===== src/rtl/prim_skidfifo.sv =====
// prim_skidfifo: DEPTH-entry first-word-fall-through elastic buffer.
// Upstream ready is registered-only (plus flush); downstream valid is masked
// by stall and flush. Flush and reset clear pointers and count, not storage.
module prim_skidfifo #(
  parameter int unsigned WIDTH           = 32,
  parameter int unsigned DEPTH           = 4,
  parameter bit          ZERO_ON_INVALID = 1'b0
) (
  input  logic                       clk,
  input  logic                       reset,
  input  logic                       flush_i,
  input  logic                       dstall_i,
  input  logic                       uvld_i,
  input  logic [WIDTH-1:0]           udat_i,
  output logic                       urdy_o,
  input  logic                       drdy_i,
  output logic                       dvld_o,
  output logic [WIDTH-1:0]           ddat_o,
  output logic [$clog2(DEPTH):0]     count_o
);

  localparam int unsigned AW = $clog2(DEPTH);
  localparam int unsigned CW = AW + 1;

  logic [WIDTH-1:0] mem_q [DEPTH];
  logic [AW-1:0]    wr_ptr_q, wr_ptr_d;
  logic [AW-1:0]    rd_ptr_q, rd_ptr_d;
  logic [CW-1:0]    count_q, count_d;
  logic             full, empty, ubeat, dbeat;

  assign full    = (count_q == CW'(DEPTH));
  assign empty   = (count_q == '0);
  assign urdy_o  = !full && !flush_i;
  assign dvld_o  = !empty && !dstall_i && !flush_i;
  assign ubeat   = uvld_i && urdy_o;
  assign dbeat   = dvld_o && drdy_i;
  assign count_o = count_q;

  // Next-state for pointers and occupancy; flush overrides any beat.
  always_comb begin
    wr_ptr_d = wr_ptr_q;
    rd_ptr_d = rd_ptr_q;
    count_d  = count_q;
    if (flush_i) begin
      wr_ptr_d = '0;
      rd_ptr_d = '0;
      count_d  = '0;
    end else begin
      if (ubeat) wr_ptr_d = wr_ptr_q + AW'(1);
      if (dbeat) rd_ptr_d = rd_ptr_q + AW'(1);
      if (ubeat && !dbeat)      count_d = count_q + CW'(1);
      else if (dbeat && !ubeat) count_d = count_q - CW'(1);
    end
  end

  // Control state register with asynchronous active-low reset.
  always_ff @(posedge clk or negedge reset) begin
    if (!reset) begin
      wr_ptr_q <= '0;
      rd_ptr_q <= '0;
      count_q  <= '0;
    end else begin
      wr_ptr_q <= wr_ptr_d;
      rd_ptr_q <= rd_ptr_d;
      count_q  <= count_d;
    end
  end

  // Storage array: written on accepted upstream beats, never reset.
  always_ff @(posedge clk) begin
    if (ubeat) mem_q[wr_ptr_q] <= udat_i;
  end

  // Head-of-queue output, optionally zeroed while not valid.
  always_comb begin
    ddat_o = mem_q[rd_ptr_q];
    if (ZERO_ON_INVALID && !dvld_o) ddat_o = '0;
  end

endmodule


===== config.mk =====
export PLATFORM = asap7
export DESIGN_NAME = prim_skidfifo
export DESIGN_NICKNAME = d
export VERILOG_FILES = /design/src/rtl/prim_skidfifo.sv
export SDC_FILE = /design/constraint.sdc
export NUM_CORES = 1
export LEC_CHECK = 0
export BUFFER_PORTS_ARGS = -buffer_cell BUFx2_ASAP7_75t_R
export CAP_MARGIN = 20
export CORE_MARGIN = 2
export CORE_UTILIZATION = 59
export CORNER = WC
export DETAILED_ROUTE_END_ITERATION = 8
export PLACE_DENSITY = 0.82
export SETUP_SLACK_MARGIN = 30.0
export SYNTH_ARGS = -nofsm -noshare
export SYNTH_HDL_FRONTEND = slang
export SYNTH_SLANG_ARGS = --single-unit

===== constraint.sdc =====
# times in ps, capacitances in fF
create_clock -name clk -period 1095 [get_ports clk]
set_input_delay 328.5 -clock clk [delete_from_list [all_inputs] [get_ports clk]]
set_output_delay 328.5 -clock clk [all_outputs]
set_load 0.5 [all_outputs]

==> insert_results.sql, run 1 <==
INSERT INTO impl_metrics (metric_group, metric, value, unit) VALUES
('run_status', 'outcome', 'finished clean', ''),
('clocking', 'cts.repair_timing.setup_buffer_count', '0', ''),
('final_layout', 'area_growth', '7.44', '%'),
('clocking', 'clock_tree_from_tritoncts', 'done', ''),
('synth', 'synth_cells', '814', ''),
('power_and_ir_drop', 'cellLeakagePower', '1.23', 'uW'),
('critical_path', 'cpPeakStageDelay', '100', 'ps'),
('synth', 'synth_simple_gate_area_share', '21.9', '%'),
('clocking', 'cts_num_sinks', '135', ''),
('synth', 'synth.distinct_cells', '32', ''),
('clocking', 'cts-buffers-inserted', '17', ''),
('clocking', 'htree_num_levels', '4', ''),
('critical_path', 'critical_path.cell_chain', 'BUFx5 > NOR2x1 > AO21x1 > AO21x1 > BUFx2', ''),
('critical_path', 'cp-start-kind', 'register', ''),
('grt', 'groute.usage.overall', '8.57', '%'),
('timing', 'period_needed', '880', 'ps'),
('clocking', 'cts_hold_buf', '0', ''),
('timing', 'timing.final.hold_violations', '0', ''),
('floorplanning', 'core_region_area', '162', 'um^2'),
('synth', 'synth_compound_gate_area_share', '23.0', '%'),
('timing', 'ratio_of_final_minimum_period_to_clock_period', '80.3', '%'),
('route', 'route.detailed.drc', '0', ''),
('synth', 'yosys_most_used_dff', 'DFFHQNx1_ASAP7_75t_R', ''),
('power_and_ir_drop', 'peakVddDrop', '0.00161', 'V'),
('job', 'maxCapViolCount', '0', ''),
('synth', 'synth_comb_area_leader', 'compound AO/OA/AOI/OAI gates', ''),
('synth', 'xor_and_xnor_area_share_after_synthesis', '0.508', '%'),
('floorplanning', 'chipWidth', '16.9', 'um'),
('synth', 'synth.ff_latch_count', '135', ''),
('floorplanning', 'die_height', '16.9', 'um'),
('hold_path', 'min_path_type', 'register to register', ''),
('critical_path', 'crit_top_cell', 'AO21x1_ASAP7_75t_R', ''),
('final_layout', 'layout.nets', '882', ''),
('timing', 'finalSetupViolations', '0', ''),
('route', 'totalWireLength', '2020', 'um'),
('critical_path', 'critical_path_peak_fanout', '86', ''),
('final_layout', 'drive_above_1_share', '23.7', '%'),
('power_and_ir_drop', 'pwr_density_cell', '4940', 'nW/um^2'),
('clocking', 'cts.reportedPaths.clkPinSlew', '21', 'ps'),
('final_layout', 'antennaDiodeCount', '0', ''),
('synth', 'synth_seq_area_share', '41.0', '%'),
('synth', 'post_synthesis_adder_cell_area_fraction', '0.209', '%'),
('place', 'gp_congestion', '0.551', ''),
('timing', 'worst_clock_skew', '6.70', 'ps'),
('route', 'detail_route.vias_per_cell', '7.72', ''),
('place', 'numPortBuffers', '74', ''),
('final_layout', 'total_non_filler_cell_area_in_the_finished_layout', '105', 'um^2'),
('floorplanning', 'floorplan.initialDensity', '60.1', '%'),
('critical_path', 'timing.critical_path.slowest_stage_cell', 'BUFx5_ASAP7_75t_R', ''),
('route', 'route.detailed.wl_per_inst', '2.13', 'um'),
('critical_path', 'crit_path_end_kind', 'primary output', ''),
('floorplanning', 'dieArea', '284', 'um^2'),
('critical_path', 'worst_ep_required_time', '767', 'ps'),
('synth', 'yosys_warnings', '1', ''),
('grt', 'globalRoute.totalOverflow', '0', ''),
('clocking', 'postCtsResizedCells', '0', ''),
('timing', 'fin_tns_setup', '0', 'ps'),
('floorplanning', 'core.rowCount', '47', ''),
('clocking', 'clock_path_buffers', '2', ''),
('final_layout', 'layout_common_cells', 'AO21x1_ASAP7_75t_R, INVx1_ASAP7_75t_R, DFFHQNx1_ASAP7_75t_R, AND4x1_ASAP7_75t_R, BUFx2_ASAP7_75t_R', ''),
('place', 'dpl_cell_area', '100', 'um^2'),
('grt', 'first_global_vias', '6724', ''),
('timing', 'fmaxAchievable', '1140', 'MHz'),
('timing', 'drv_slew', '0', ''),
('grt', 'grt_first_pass_wirelength', '3240', 'um'),
('critical_path', 'critical_path_class', 'register to primary output', ''),
('final_layout', 'final_common_cell', 'AO21x1_ASAP7_75t_R', ''),
('final_layout', 'finalCoreUtilization', '64.6', '%'),
('synth', 'async_reset_ff_share', '5.19', '%'),
('synth', 'mappedNetlistArea', '97.6', 'um^2'),
('timing', 'grt_setup_unrepaired', 'false', '');
metrics by stage:
| step | power, uW | hold WS (ps) | cells | setup WS (ps) |
|---|---|---|---|---|
| floorplan | 380 | 94.8 | 820 | 357 |
| global placement | 409 | 96.8 | 918 | 303 |
| detailed placement | 412 | 96.6 | 918 | 295 |
| CTS | 518 | 97.6 | 947 | 253 |
| global route | 535 | 101 | 947 | 222 |
| finish | 517 | 97.7 | 947 | 215 |
where the power goes:
group	leakage (uW)	switching [uW]	internal [uW]	total, uW
registers	0.385	27.3	211	238
logic	0.751	80.6	89.7	171
clock network	0.0932	41.7	66.3	108
path summary, 6_finish.rpt:
kind | start | to | slack (ps) | cells past startpoint
max | rd_ptr_q[0] | ddat_o[0] | 215 | 5
min | mem_q[0][6] | mem_q[0][6] | 98 | 2
max reg2reg | wr_ptr_q[1] | mem_q[1][14] | 430 | 5
min reg2reg | mem_q[0][6] | mem_q[0][6] | 98 | 2
max in group asynchronous | reset | rd_ptr_q[0] | 864 | 1
min in group asynchronous | reset | count_o[2] | 204 | 1
cell type report:
cell class                      count  area, um^2
Fill cell                         859        57.6
Multi-Input combinational cell    458        44.5
Sequential cell                   135        40.0
Inverter                          141        6.28
Timing Repair Buffer               83        6.24
Clock buffer                       28        4.69
Tap cell                           94        2.74
Tie cell                            7       0.306
Clock inverter                      1      0.0729
logic make-up after synthesis:
kind of cell / count (synthesis)
AO/OA/AOI/OAI: 234
buffers and inverters: 220
AND/OR/NAND/NOR: 220
flip-flops: 135
XOR/XNOR: 3
adder cells (fa/ha/maj): 1
other: 1
routing by layer:
layer  GRT usage [%]  routed length (um)  vias to the layer above
M1                 -                   -                     2831
M2              19.4                 756                     3894
M3              16.9                 972                      518
M4              2.82                 228                       71
M5              2.47                  62                        0
M6                 0                   0                        0
M7                 0                   0                        -
state kept, by name (all words and copies together) (netlist names):
name,flops
count_o,3
mem_q,128
rd_ptr_q,2
wr_ptr_q,2
synthesized netlist by cell type (2+ instances only):
cell type	count	area, um^2
AO21x1_ASAP7_75t_R	155	13.6
INVx1_ASAP7_75t_R	139	6.08
DFFHQNx1_ASAP7_75t_R	128	37.3
AND4x1_ASAP7_75t_R	98	10.0
BUFx2_ASAP7_75t_R	68	4.96
NAND2x1_ASAP7_75t_R	35	3.06
NOR2x1_ASAP7_75t_R	34	2.97
OA211x2_ASAP7_75t_R	34	3.97
OA21x2_ASAP7_75t_R	33	3.37
OR4x1_ASAP7_75t_R	33	3.37
AO21x2_ASAP7_75t_R	7	0.714
DFFASRHQNx1_ASAP7_75t_R	7	2.65
BUFx6f_ASAP7_75t_R	6	0.875
OR3x1_ASAP7_75t_R	6	0.525
AND3x1_ASAP7_75t_R	5	0.437
AND2x2_ASAP7_75t_R	4	0.350
BUFx12f_ASAP7_75t_R	3	0.787
AND5x1_ASAP7_75t_R	2	0.233
AO221x1_ASAP7_75t_R	2	0.292
BUFx3_ASAP7_75t_R	2	0.175
XNOR2x2_ASAP7_75t_R	2	0.321
critical path: cells and delay by family (launching register included):
kind,cells,cell delay [ps]
compound gates,2,83
buf+inv,2,134
flops,1,91
simple gates,1,60
(Power assumes the default switching activity.)
==> inputs of run 2 (changes only) <==
--- a/config.mk
+++ b/config.mk
@@ -8,10 +8,10 @@
 export BUFFER_PORTS_ARGS = -buffer_cell BUFx2_ASAP7_75t_R
 export CAP_MARGIN = 20
 export CORE_MARGIN = 2
-export CORE_UTILIZATION = 59
+export CORE_UTILIZATION = 54
 export CORNER = WC
 export DETAILED_ROUTE_END_ITERATION = 8
-export PLACE_DENSITY = 0.82
+export PLACE_DENSITY = 0.79
 export SETUP_SLACK_MARGIN = 30.0
 export SYNTH_ARGS = -nofsm -noshare
 export SYNTH_HDL_FRONTEND = slang
==> constraint.sdc (replaced) <==
# times in ps, capacitances in fF
create_clock -name clk -period 715 [get_ports clk]
set_input_delay 214.5 -clock clk [delete_from_list [all_inputs] [get_ports clk]]
set_output_delay 214.5 -clock clk [all_outputs]
set_load 0.5 [all_outputs]
==> run 2 against run 1 <==
Effect of this change: final cell count up 1.1%; sequential share of layout area down 0.34 points; critical path depth unchanged; non-clock buffer count up 5; global-route usage down 0.42 points; clock power up 57%; design area up 0.90%; critical endpoint is now ddat_o[13].
==> insert_results.sql, run 2 (same netlist as run 1, synthesis figures left out) <==
INSERT INTO impl_metrics (metric_group, metric, value, unit) VALUES
('run_status', 'outcome', 'finished clean', ''),
('timing', 'period_needed', '677', 'ps'),
('critical_path', 'critical_path_peak_fanout', '76', ''),
('timing', 'worst_clock_skew', '6.86', 'ps'),
('route', 'totalWireLength', '2070', 'um'),
('clocking', 'clock_path_buffers', '2', ''),
('timing', 'fmaxAchievable', '1480', 'MHz'),
('power_and_ir_drop', 'cellLeakagePower', '1.25', 'uW'),
('clocking', 'root_buffer_master', 'BUFx4_ASAP7_75t_R', ''),
('grt', 'groute.usage.overall', '8.14', '%'),
('route', 'detail_route.vias_per_cell', '7.55', ''),
('floorplanning', 'core_region_area', '176', 'um^2'),
('clocking', 'clock_tree_from_tritoncts', 'done', ''),
('final_layout', 'regMostFlops', 'mem_q', ''),
('final_layout', 'antennaDiodeCount', '0', ''),
('final_layout', 'layout.nets', '887', ''),
('route', 'm4WireLength', '221', 'um'),
('final_layout', 'final_common_cell', 'AO21x1_ASAP7_75t_R', ''),
('grt', 'first_global_vias', '6498', ''),
('route', 'drt_pre_antenna_iters', '4', ''),
('clocking', 'clk_latency', '122', 'ps'),
('power_and_ir_drop', 'pwr_density_cell', '7530', 'nW/um^2'),
('critical_path', 'r2r_end', 'mem_q[1][9]', ''),
('power_and_ir_drop', 'peakVddDrop', '0.00213', 'V'),
('critical_path', 'worst_ep_required_time', '500', 'ps'),
('grt', 'grt_first_pass_wirelength', '3240', 'um'),
('final_layout', 'area_growth', '8.41', '%'),
('clocking', 'cts_num_sinks', '135', ''),
('route', 'final_antenna_net_count', '0', ''),
('critical_path', 'reg2regPathDepth', '5', ''),
('final_layout', 'drive_above_1_share', '24.2', '%'),
('timing', 'drv_slew', '0', ''),
('clocking', 'htree_num_levels', '4', ''),
('timing', 'timing.max_slew.rel_slack', '20.5', '%'),
('critical_path', 'cp-start-kind', 'register', ''),
('place', 'numPortBuffers', '74', ''),
('place', 'dpl_cell_area', '101', 'um^2'),
('route', 'm2Wirelength', '800', 'um'),
('route', 'routed-via-count', '7221', ''),
('critical_path', 'crit_path_end_kind', 'primary output', ''),
('place', 'gp_congestion', '0.537', ''),
('critical_path', 'timing.critical_path.arrival', '462', 'ps'),
('floorplanning', 'floorplan.initialDensity', '55.3', '%'),
('grt', 'globalRoute.totalOverflow', '0', ''),
('route', 'route.top_layer_used', 'M5', ''),
('power_and_ir_drop', 'switching_share', '28.7', '%'),
('route', 'm3WireLength', '981', 'um'),
('floorplanning', 'dieArea', '304', 'um^2'),
('floorplanning', 'chipWidth', '17.4', 'um'),
('timing', 'grt_setup_unrepaired', 'true', ''),
('critical_path', 'timing.rr.start', 'count_o[0]', ''),
('power_and_ir_drop', 'pwr-share-comb', '32.8', '%'),
('final_layout', 'max_reg_flops', '128', ''),
('critical_path', 'critical_path_class', 'register to primary output', ''),
('timing', 'tightestPinTransition', '254', 'ps'),
('power_and_ir_drop', 'power_switching', '229', 'uW'),
('timing', 'ratio_of_final_minimum_period_to_clock_period', '94.6', '%'),
('clocking', 'cts.reportedPaths.clkPinSlew', '21', 'ps'),
('hold_path', 'min_path_type', 'primary input to async pin', ''),
('final_layout', 'layout_common_cells', 'AO21x1_ASAP7_75t_R, INVx1_ASAP7_75t_R, DFFHQNx1_ASAP7_75t_R, AND4x1_ASAP7_75t_R, BUFx2_ASAP7_75t_R', ''),
('clocking', 'cts_hold_buf', '0', ''),
('critical_path', 'ff2ff_setup_slack', '187', 'ps'),
('route', 'route.detailed.wl_per_inst', '2.16', 'um'),
('floorplanning', 'core.rowCount', '49', ''),
('timing', 'finalSetupViolations', '0', ''),
('route', 'route.detailed.drc', '0', ''),
('grt', 'grt_start_max_net_pins', '99', ''),
('timing', 'fin_tns_setup', '0', 'ps'),
('timing', 'timing.final.hold_violations', '0', ''),
('floorplanning', 'count_of_pins_on_the_block_boundary', '75', ''),
('job', 'maxCapViolCount', '0', ''),
('power_and_ir_drop', 'clockPowerShare', '21.4', '%'),
('power_and_ir_drop', 'finalPower', '796', 'uW'),
('power_and_ir_drop', 'p_int', '566', 'uW'),
('place', 'dpl.hpwl', '1200', 'um'),
('power_and_ir_drop', 'seqPwrFrac', '45.8', '%'),
('clocking', 'cts-buffers-inserted', '17', ''),
('route', 'first_iter_violations', '241', ''),
('floorplanning', 'die_height', '17.4', 'um'),
('final_layout', 'total_non_filler_cell_area_in_the_finished_layout', '106', 'um^2');
run 2: cell count changes in the layout (fill, tap and decap cells not counted):
cell,change
BUFx10_ASAP7_75t_R,+2
BUFx12_ASAP7_75t_R,+1
BUFx2_ASAP7_75t_R,+5
BUFx3_ASAP7_75t_R,+1
BUFx4f_ASAP7_75t_R,-4
BUFx5_ASAP7_75t_R,-1
BUFx6f_ASAP7_75t_R,+1
BUFx8_ASAP7_75t_R,+1
run 2: final cells by class:
class,count,area [um^2]
Clock buffer,29,4.86
Timing Repair Buffer,88,6.91
Clock inverter,1,0.0729
Sequential cell,135,40.0
Inverter,141,6.28
Multi-Input combinational cell,458,44.5
Fill cell,970,70.7
Tap cell,98,2.86
Tie cell,7,0.306
run 2: how the worst max path moves through the flow:
stage                      startpoint            to  slack [ps]  cells past startpoint
after floorplan               flush_i    count_o[2]         104                     11
final                     rd_ptr_q[0]    ddat_o[13]          38                      5
after CTS                 rd_ptr_q[0]     ddat_o[9]          30                      5
after global routing      rd_ptr_q[0]    ddat_o[16]          24                      5
after global placement        flush_i  mem_q[2][15]         104                      6
after detailed placement      flush_i   mem_q[1][9]         101                      6
run 2: metrics by stage:
| stage | std cells | utilization [%] | worst slack [ps] | hold WS [ps] |
|---|---|---|---|---|
| 2_1_floorplan | 820 | - | 104 | 94.8 |
| 3_3_place_gp | 927 | 57.1 | 104 | 96.4 |
| 3_5_place_dp | 927 | 57.1 | 101 | 96.8 |
| 4_1_cts | 957 | 59.9 | 29.9 | 86.7 |
| 5_1_grt | 957 | 60.0 | 24.0 | 81.2 |
| 6_report | 957 | 60.0 | 38.4 | 88.8 |
run 2: timing repair:
action | 4_1_cts | 5_1_grt
setup buffers | 0 | 0
endpoints found under the setup margin | 22 | 32
gates resized for setup | 2 | 4
run 2: routing by layer:
| layer | GRT usage [%] | vias up |
|---|---|---|
| M4 | 2.80 | 63 |
| M1 | - | 2842 |
| M6 | 0 | 0 |
| M2 | 19.0 | 3881 |
| M5 | 2.28 | 0 |
| M7 | 0 | - |
| M3 | 15.6 | 435 |
run 2: power by group through the flow:
stage / logic [uW] / registers (uW) / clock network [uW]
floorplan: 215 / 366 / 0
global placement: 258 / 370 / 0
detailed placement: 260 / 370 / 0
CTS: 263 / 364 / 171
global route: 277 / 369 / 177
finish: 261 / 364 / 170
run 2: worst max-delay path, cell delays in order, from the launching register on:
cell and delay [ps]:
DFFASRHQNx1_ASAP7_75t_R 94, BUFx12_ASAP7_75t_R 70, NOR2x1_ASAP7_75t_R 44, AO21x1_ASAP7_75t_R 42, AO21x1_ASAP7_75t_R 32, BUFx2_ASAP7_75t_R 30
==> inputs of run 3 (changes only) <==
--- a/config.mk
+++ b/config.mk
@@ -5,10 +5,11 @@
 export SDC_FILE = /design/constraint.sdc
 export NUM_CORES = 1
 export LEC_CHECK = 0
+export ABC_AREA = 1
 export BUFFER_PORTS_ARGS = -buffer_cell BUFx2_ASAP7_75t_R
 export CAP_MARGIN = 20
 export CORE_MARGIN = 2
-export CORE_UTILIZATION = 54
+export CORE_UTILIZATION = 53
 export CORNER = WC
 export DETAILED_ROUTE_END_ITERATION = 8
 export PLACE_DENSITY = 0.79
==> run 3 against run 2 <==
Effect of this change: design area decreased by 4.1%; highest routed layer unchanged; combinational power decreased by 34%; sequential share of layout area increased by 1.6 points.
==> insert_results.sql, run 3 <==
INSERT INTO impl_metrics (metric_group, metric, value, unit) VALUES
('floorplanning', 'core.rowCount', '47', ''),
('synth', 'synth_top_cell_area_share', '41.2', '%'),
('critical_path', 'timing.critical_path.arrival', '449', 'ps'),
('route', 'm2Wirelength', '647', 'um'),
('power_and_ir_drop', 'switching_share', '27.6', '%'),
('route', 'route.detailed.drc', '0', ''),
('timing', 'worst_clock_skew', '7.81', 'ps'),
('power_and_ir_drop', 'power_switching', '203', 'uW'),
('synth', 'synth.ff_latch_count', '135', ''),
('timing', 'fmaxAchievable', '1510', 'MHz'),
('route', 'first_iter_violations', '126', ''),
('route', 'm4WireLength', '172', 'um'),
('clocking', 'htree_num_levels', '4', ''),
('grt', 'first_global_vias', '5687', ''),
('synth', 'yosys.cell_count.top_type', 'NAND2x1_ASAP7_75t_R', ''),
('route', 'totalWireLength', '1720', 'um'),
('critical_path', 'reg2regPathDepth', '8', ''),
('timing', 'grt_setup_unrepaired', 'false', ''),
('synth', 'synth.distinct_cells', '23', ''),
('power_and_ir_drop', 'p_int', '532', 'uW'),
('clocking', 'cts-buffers-inserted', '17', ''),
('hold_path', 'hold-path-endpoint', 'mem_q[2][19]', ''),
('power_and_ir_drop', 'clockPowerShare', '26.5', '%'),
('floorplanning', 'floorplan.initialDensity', '54.9', '%'),
('critical_path', 'critical_path_class', 'register to primary output', ''),
('route', 'route.detailed.wl_per_inst', '2.09', 'um'),
('place', 'gp_congestion', '0.535', ''),
('power_and_ir_drop', 'seqPwrFrac', '49.9', '%'),
('final_layout', 'drive_above_1_share', '19.0', '%'),
('critical_path', 'timing.rr.start', 'count_o[0]', ''),
('grt', 'groute.usage.overall', '7.15', '%'),
('floorplanning', 'die_height', '17.1', 'um'),
('critical_path', 'cp-start-kind', 'register', ''),
('power_and_ir_drop', 'cellLeakagePower', '1.18', 'uW'),
('power_and_ir_drop', 'peakVddDrop', '0.00186', 'V'),
('critical_path', 'crit_top_cell', 'AO21x1_ASAP7_75t_R', ''),
('floorplanning', 'count_of_pins_on_the_block_boundary', '75', ''),
('critical_path', 'critical_path.cell_chain', 'BUFx4f > AO21x1 > AO21x1 > NAND2x1 > BUFx2', ''),
('route', 'drt_pre_antenna_iters', '4', ''),
('synth', 'synth_seq_area_share', '44.1', '%'),
('timing', 'ratio_of_final_minimum_period_to_clock_period', '92.7', '%'),
('critical_path', 'timing.critical_path.slowest_stage_cell', 'DFFASRHQNx1_ASAP7_75t_R', ''),
('timing', 'timing.final.hold_violations', '0', ''),
('route', 'detail_route.vias_per_cell', '6.97', ''),
('final_layout', 'layout_common_cells', 'NAND2x1_ASAP7_75t_R, OAI21x1_ASAP7_75t_R, AO21x1_ASAP7_75t_R, DFFHQNx1_ASAP7_75t_R, BUFx2_ASAP7_75t_R', ''),
('synth', 'synthesis.area_per_instance', '0.139', 'um^2'),
('job', 'maxCapViolCount', '0', ''),
('timing', 'drv_slew', '0', ''),
('final_layout', 'regMostFlops', 'mem_q', ''),
('synth', 'yosys_warnings', '1', ''),
('timing', 'fin_tns_setup', '0', 'ps'),
('critical_path', 'critical_path_peak_fanout', '34', ''),
('clocking', 'cts_num_sinks', '135', ''),
('grt', 'grt_start_max_net_pins', '66', ''),
('synth', 'synth.top_cells.by_area', 'DFFHQNx1_ASAP7_75t_R, OAI21x1_ASAP7_75t_R, NAND2x1_ASAP7_75t_R', ''),
('critical_path', 'ff2ff_setup_slack', '216', 'ps'),
('critical_path', 'cpPeakStageDelay', '110', 'ps'),
('final_layout', 'max_reg_flops', '128', ''),
('final_layout', 'area_growth', '11.9', '%'),
('route', 'm3WireLength', '845', 'um'),
('hold_path', 'hp-start', 'mem_q[2][19]', ''),
('place', 'dpl.hpwl', '1100', 'um'),
('clocking', 'clock_tree_from_tritoncts', 'done', ''),
('clocking', 'cts_hold_buf', '0', ''),
('synth', 'mappedNetlistArea', '90.6', 'um^2'),
('synth', 'synth_cells', '650', ''),
('run_status', 'outcome', 'finished clean', ''),
('grt', 'grt_first_pass_wirelength', '2700', 'um'),
('timing', 'timing.max_slew.rel_slack', '44.9', '%'),
('synth', 'yosys_most_used_dff', 'DFFHQNx1_ASAP7_75t_R', ''),
('critical_path', 'crit_path_end_kind', 'primary output', ''),
('final_layout', 'finalCoreUtilization', '61.4', '%'),
('synth', 'async_reset_ff_share', '5.19', '%'),
('clocking', 'clock_path_buffers', '2', ''),
('grt', 'globalRoute.totalOverflow', '0', ''),
('place', 'numPortBuffers', '74', ''),
('route', 'final_antenna_net_count', '0', ''),
('hold_path', 'min_delay_path_depth', '1', ''),
('critical_path', 'r2r_end', 'count_o[2]', ''),
('clocking', 'cts.reportedPaths.clkPinSlew', '23', 'ps'),
('final_layout', 'layout.nets', '755', ''),
('final_layout', 'final_common_cell', 'NAND2x1_ASAP7_75t_R', ''),
('power_and_ir_drop', 'pwr-share-comb', '23.6', '%'),
('timing', 'finalSetupViolations', '0', ''),
('final_layout', 'antennaDiodeCount', '0', ''),
('floorplanning', 'chipWidth', '17.1', 'um'),
('timing', 'tightestPinTransition', '176', 'ps'),
('synth', 'synth.top_cells.by_count', 'NAND2x1_ASAP7_75t_R, OAI21x1_ASAP7_75t_R, AO21x1_ASAP7_75t_R', ''),
('hold_path', 'min_path_type', 'register to register', ''),
('timing', 'period_needed', '663', 'ps'),
('synth', 'synth_largest_area_cell', 'DFFHQNx1_ASAP7_75t_R', ''),
('clocking', 'root_buffer_master', 'BUFx4_ASAP7_75t_R', ''),
('route', 'routed-via-count', '5727', ''),
('floorplanning', 'dieArea', '292', 'um^2'),
('floorplanning', 'core_region_area', '165', 'um^2'),
('clocking', 'clk_latency', '122', 'ps'),
('power_and_ir_drop', 'finalPower', '736', 'uW'),
('critical_path', 'worst_ep_required_time', '500', 'ps'),
('power_and_ir_drop', 'pwr_density_cell', '7250', 'nW/um^2');
## run 3: cell types whose count changed after synthesis, moves of 7 or more
cell                 change
AO21x1_ASAP7_75t_R      -26
OA21x2_ASAP7_75t_R      -31
BUFx3_ASAP7_75t_R        +8
NOR2x1_ASAP7_75t_R      -30
OAI21x1_ASAP7_75t_R    +133
OR4x1_ASAP7_75t_R       -33
NAND2x1_ASAP7_75t_R    +125
AND4x1_ASAP7_75t_R      -98
INVx1_ASAP7_75t_R      -127
NAND2x2_ASAP7_75t_R      +7
OA211x2_ASAP7_75t_R     -34
AO21x2_ASAP7_75t_R       -7
BUFx2_ASAP7_75t_R       -47
## run 3: timing repair
item / CTS / global route
pin swaps: 0 / 0
resized for setup: 7 / 7
gates cloned: 0 / 2
endpoints found under the setup margin: 32 / 32
setup buffers: 0 / 1
## run 3: how the worst max path moves through the flow
stage | from | depth (start not counted) | to
final | rd_ptr_q[1] | 5 | ddat_o[0]
after global routing | rd_ptr_q[1] | 5 | ddat_o[0]
after CTS | rd_ptr_q[0] | 5 | ddat_o[0]
after detailed placement | flush_i | 9 | count_o[2]
after global placement | flush_i | 9 | count_o[2]
after floorplan | flush_i | 8 | count_o[2]
## run 3: cells by family (layout without fill, tap and decap cells)
group / Yosys count / after routing / synth area share [%]
AOI/OAI and AO/OA: 268 / 268 / 30.3
xor gates and xnor gates: 2 / 2 / 0.354
adders and majority gates: 1 / 1 / 0.225
buffers and inverters: 61 / 133 / 6.42
DFF: 135 / 135 / 44.1
other: 1 / 7 / 0.0483
and+or+nand+nor: 182 / 182 / 18.5
## run 3: per-stage QoR
stage	setup slack (ps)	area, um^2	hold slack [ps]	std cells
CTS	30.2	101	75.4	819
detailed placement	75.2	95.1	75.3	788
global route	31.3	101	77.5	822
finish	51.9	101	75.0	822
floorplan	143	90.9	72.5	656
global placement	93.5	95.1	74.5	788
## run 3: layout make-up
class | instances | area, um^2
multi-input cells | 453 | 44.8
fillers | 858 | 63.7
flip-flops and latches | 135 | 40.0
clock buffers | 25 | 5.25
tie cells | 7 | 0.306
repair inverters | 1 | 0.0875
clock inverters | 6 | 0.554
repair buffers | 89 | 7.12
inverters | 12 | 0.627
well taps | 94 | 2.74
## run 3: metal layers
layer,share of wire [%],track usage (%)
M2,38,15.3
M6,0,0
M3,49,14.5
M5,3.1,1.83
M4,10,3.04
M7,0,0
## run 3: critical path, delay by kind of cell (launching register included)
kind | cells | cell delay (ps)
flops | 1 | 110
buf+inv | 2 | 104
compound gates | 2 | 83
simple gates | 1 | 22
## run 3: power groups by stage
stage	registers, uW	clock network (uW)	logic [uW]
finish	368	195	173
global route	373	203	186
CTS	368	197	175
detailed placement	374	0	174
global placement	371	0	170
floorplan	366	0	138
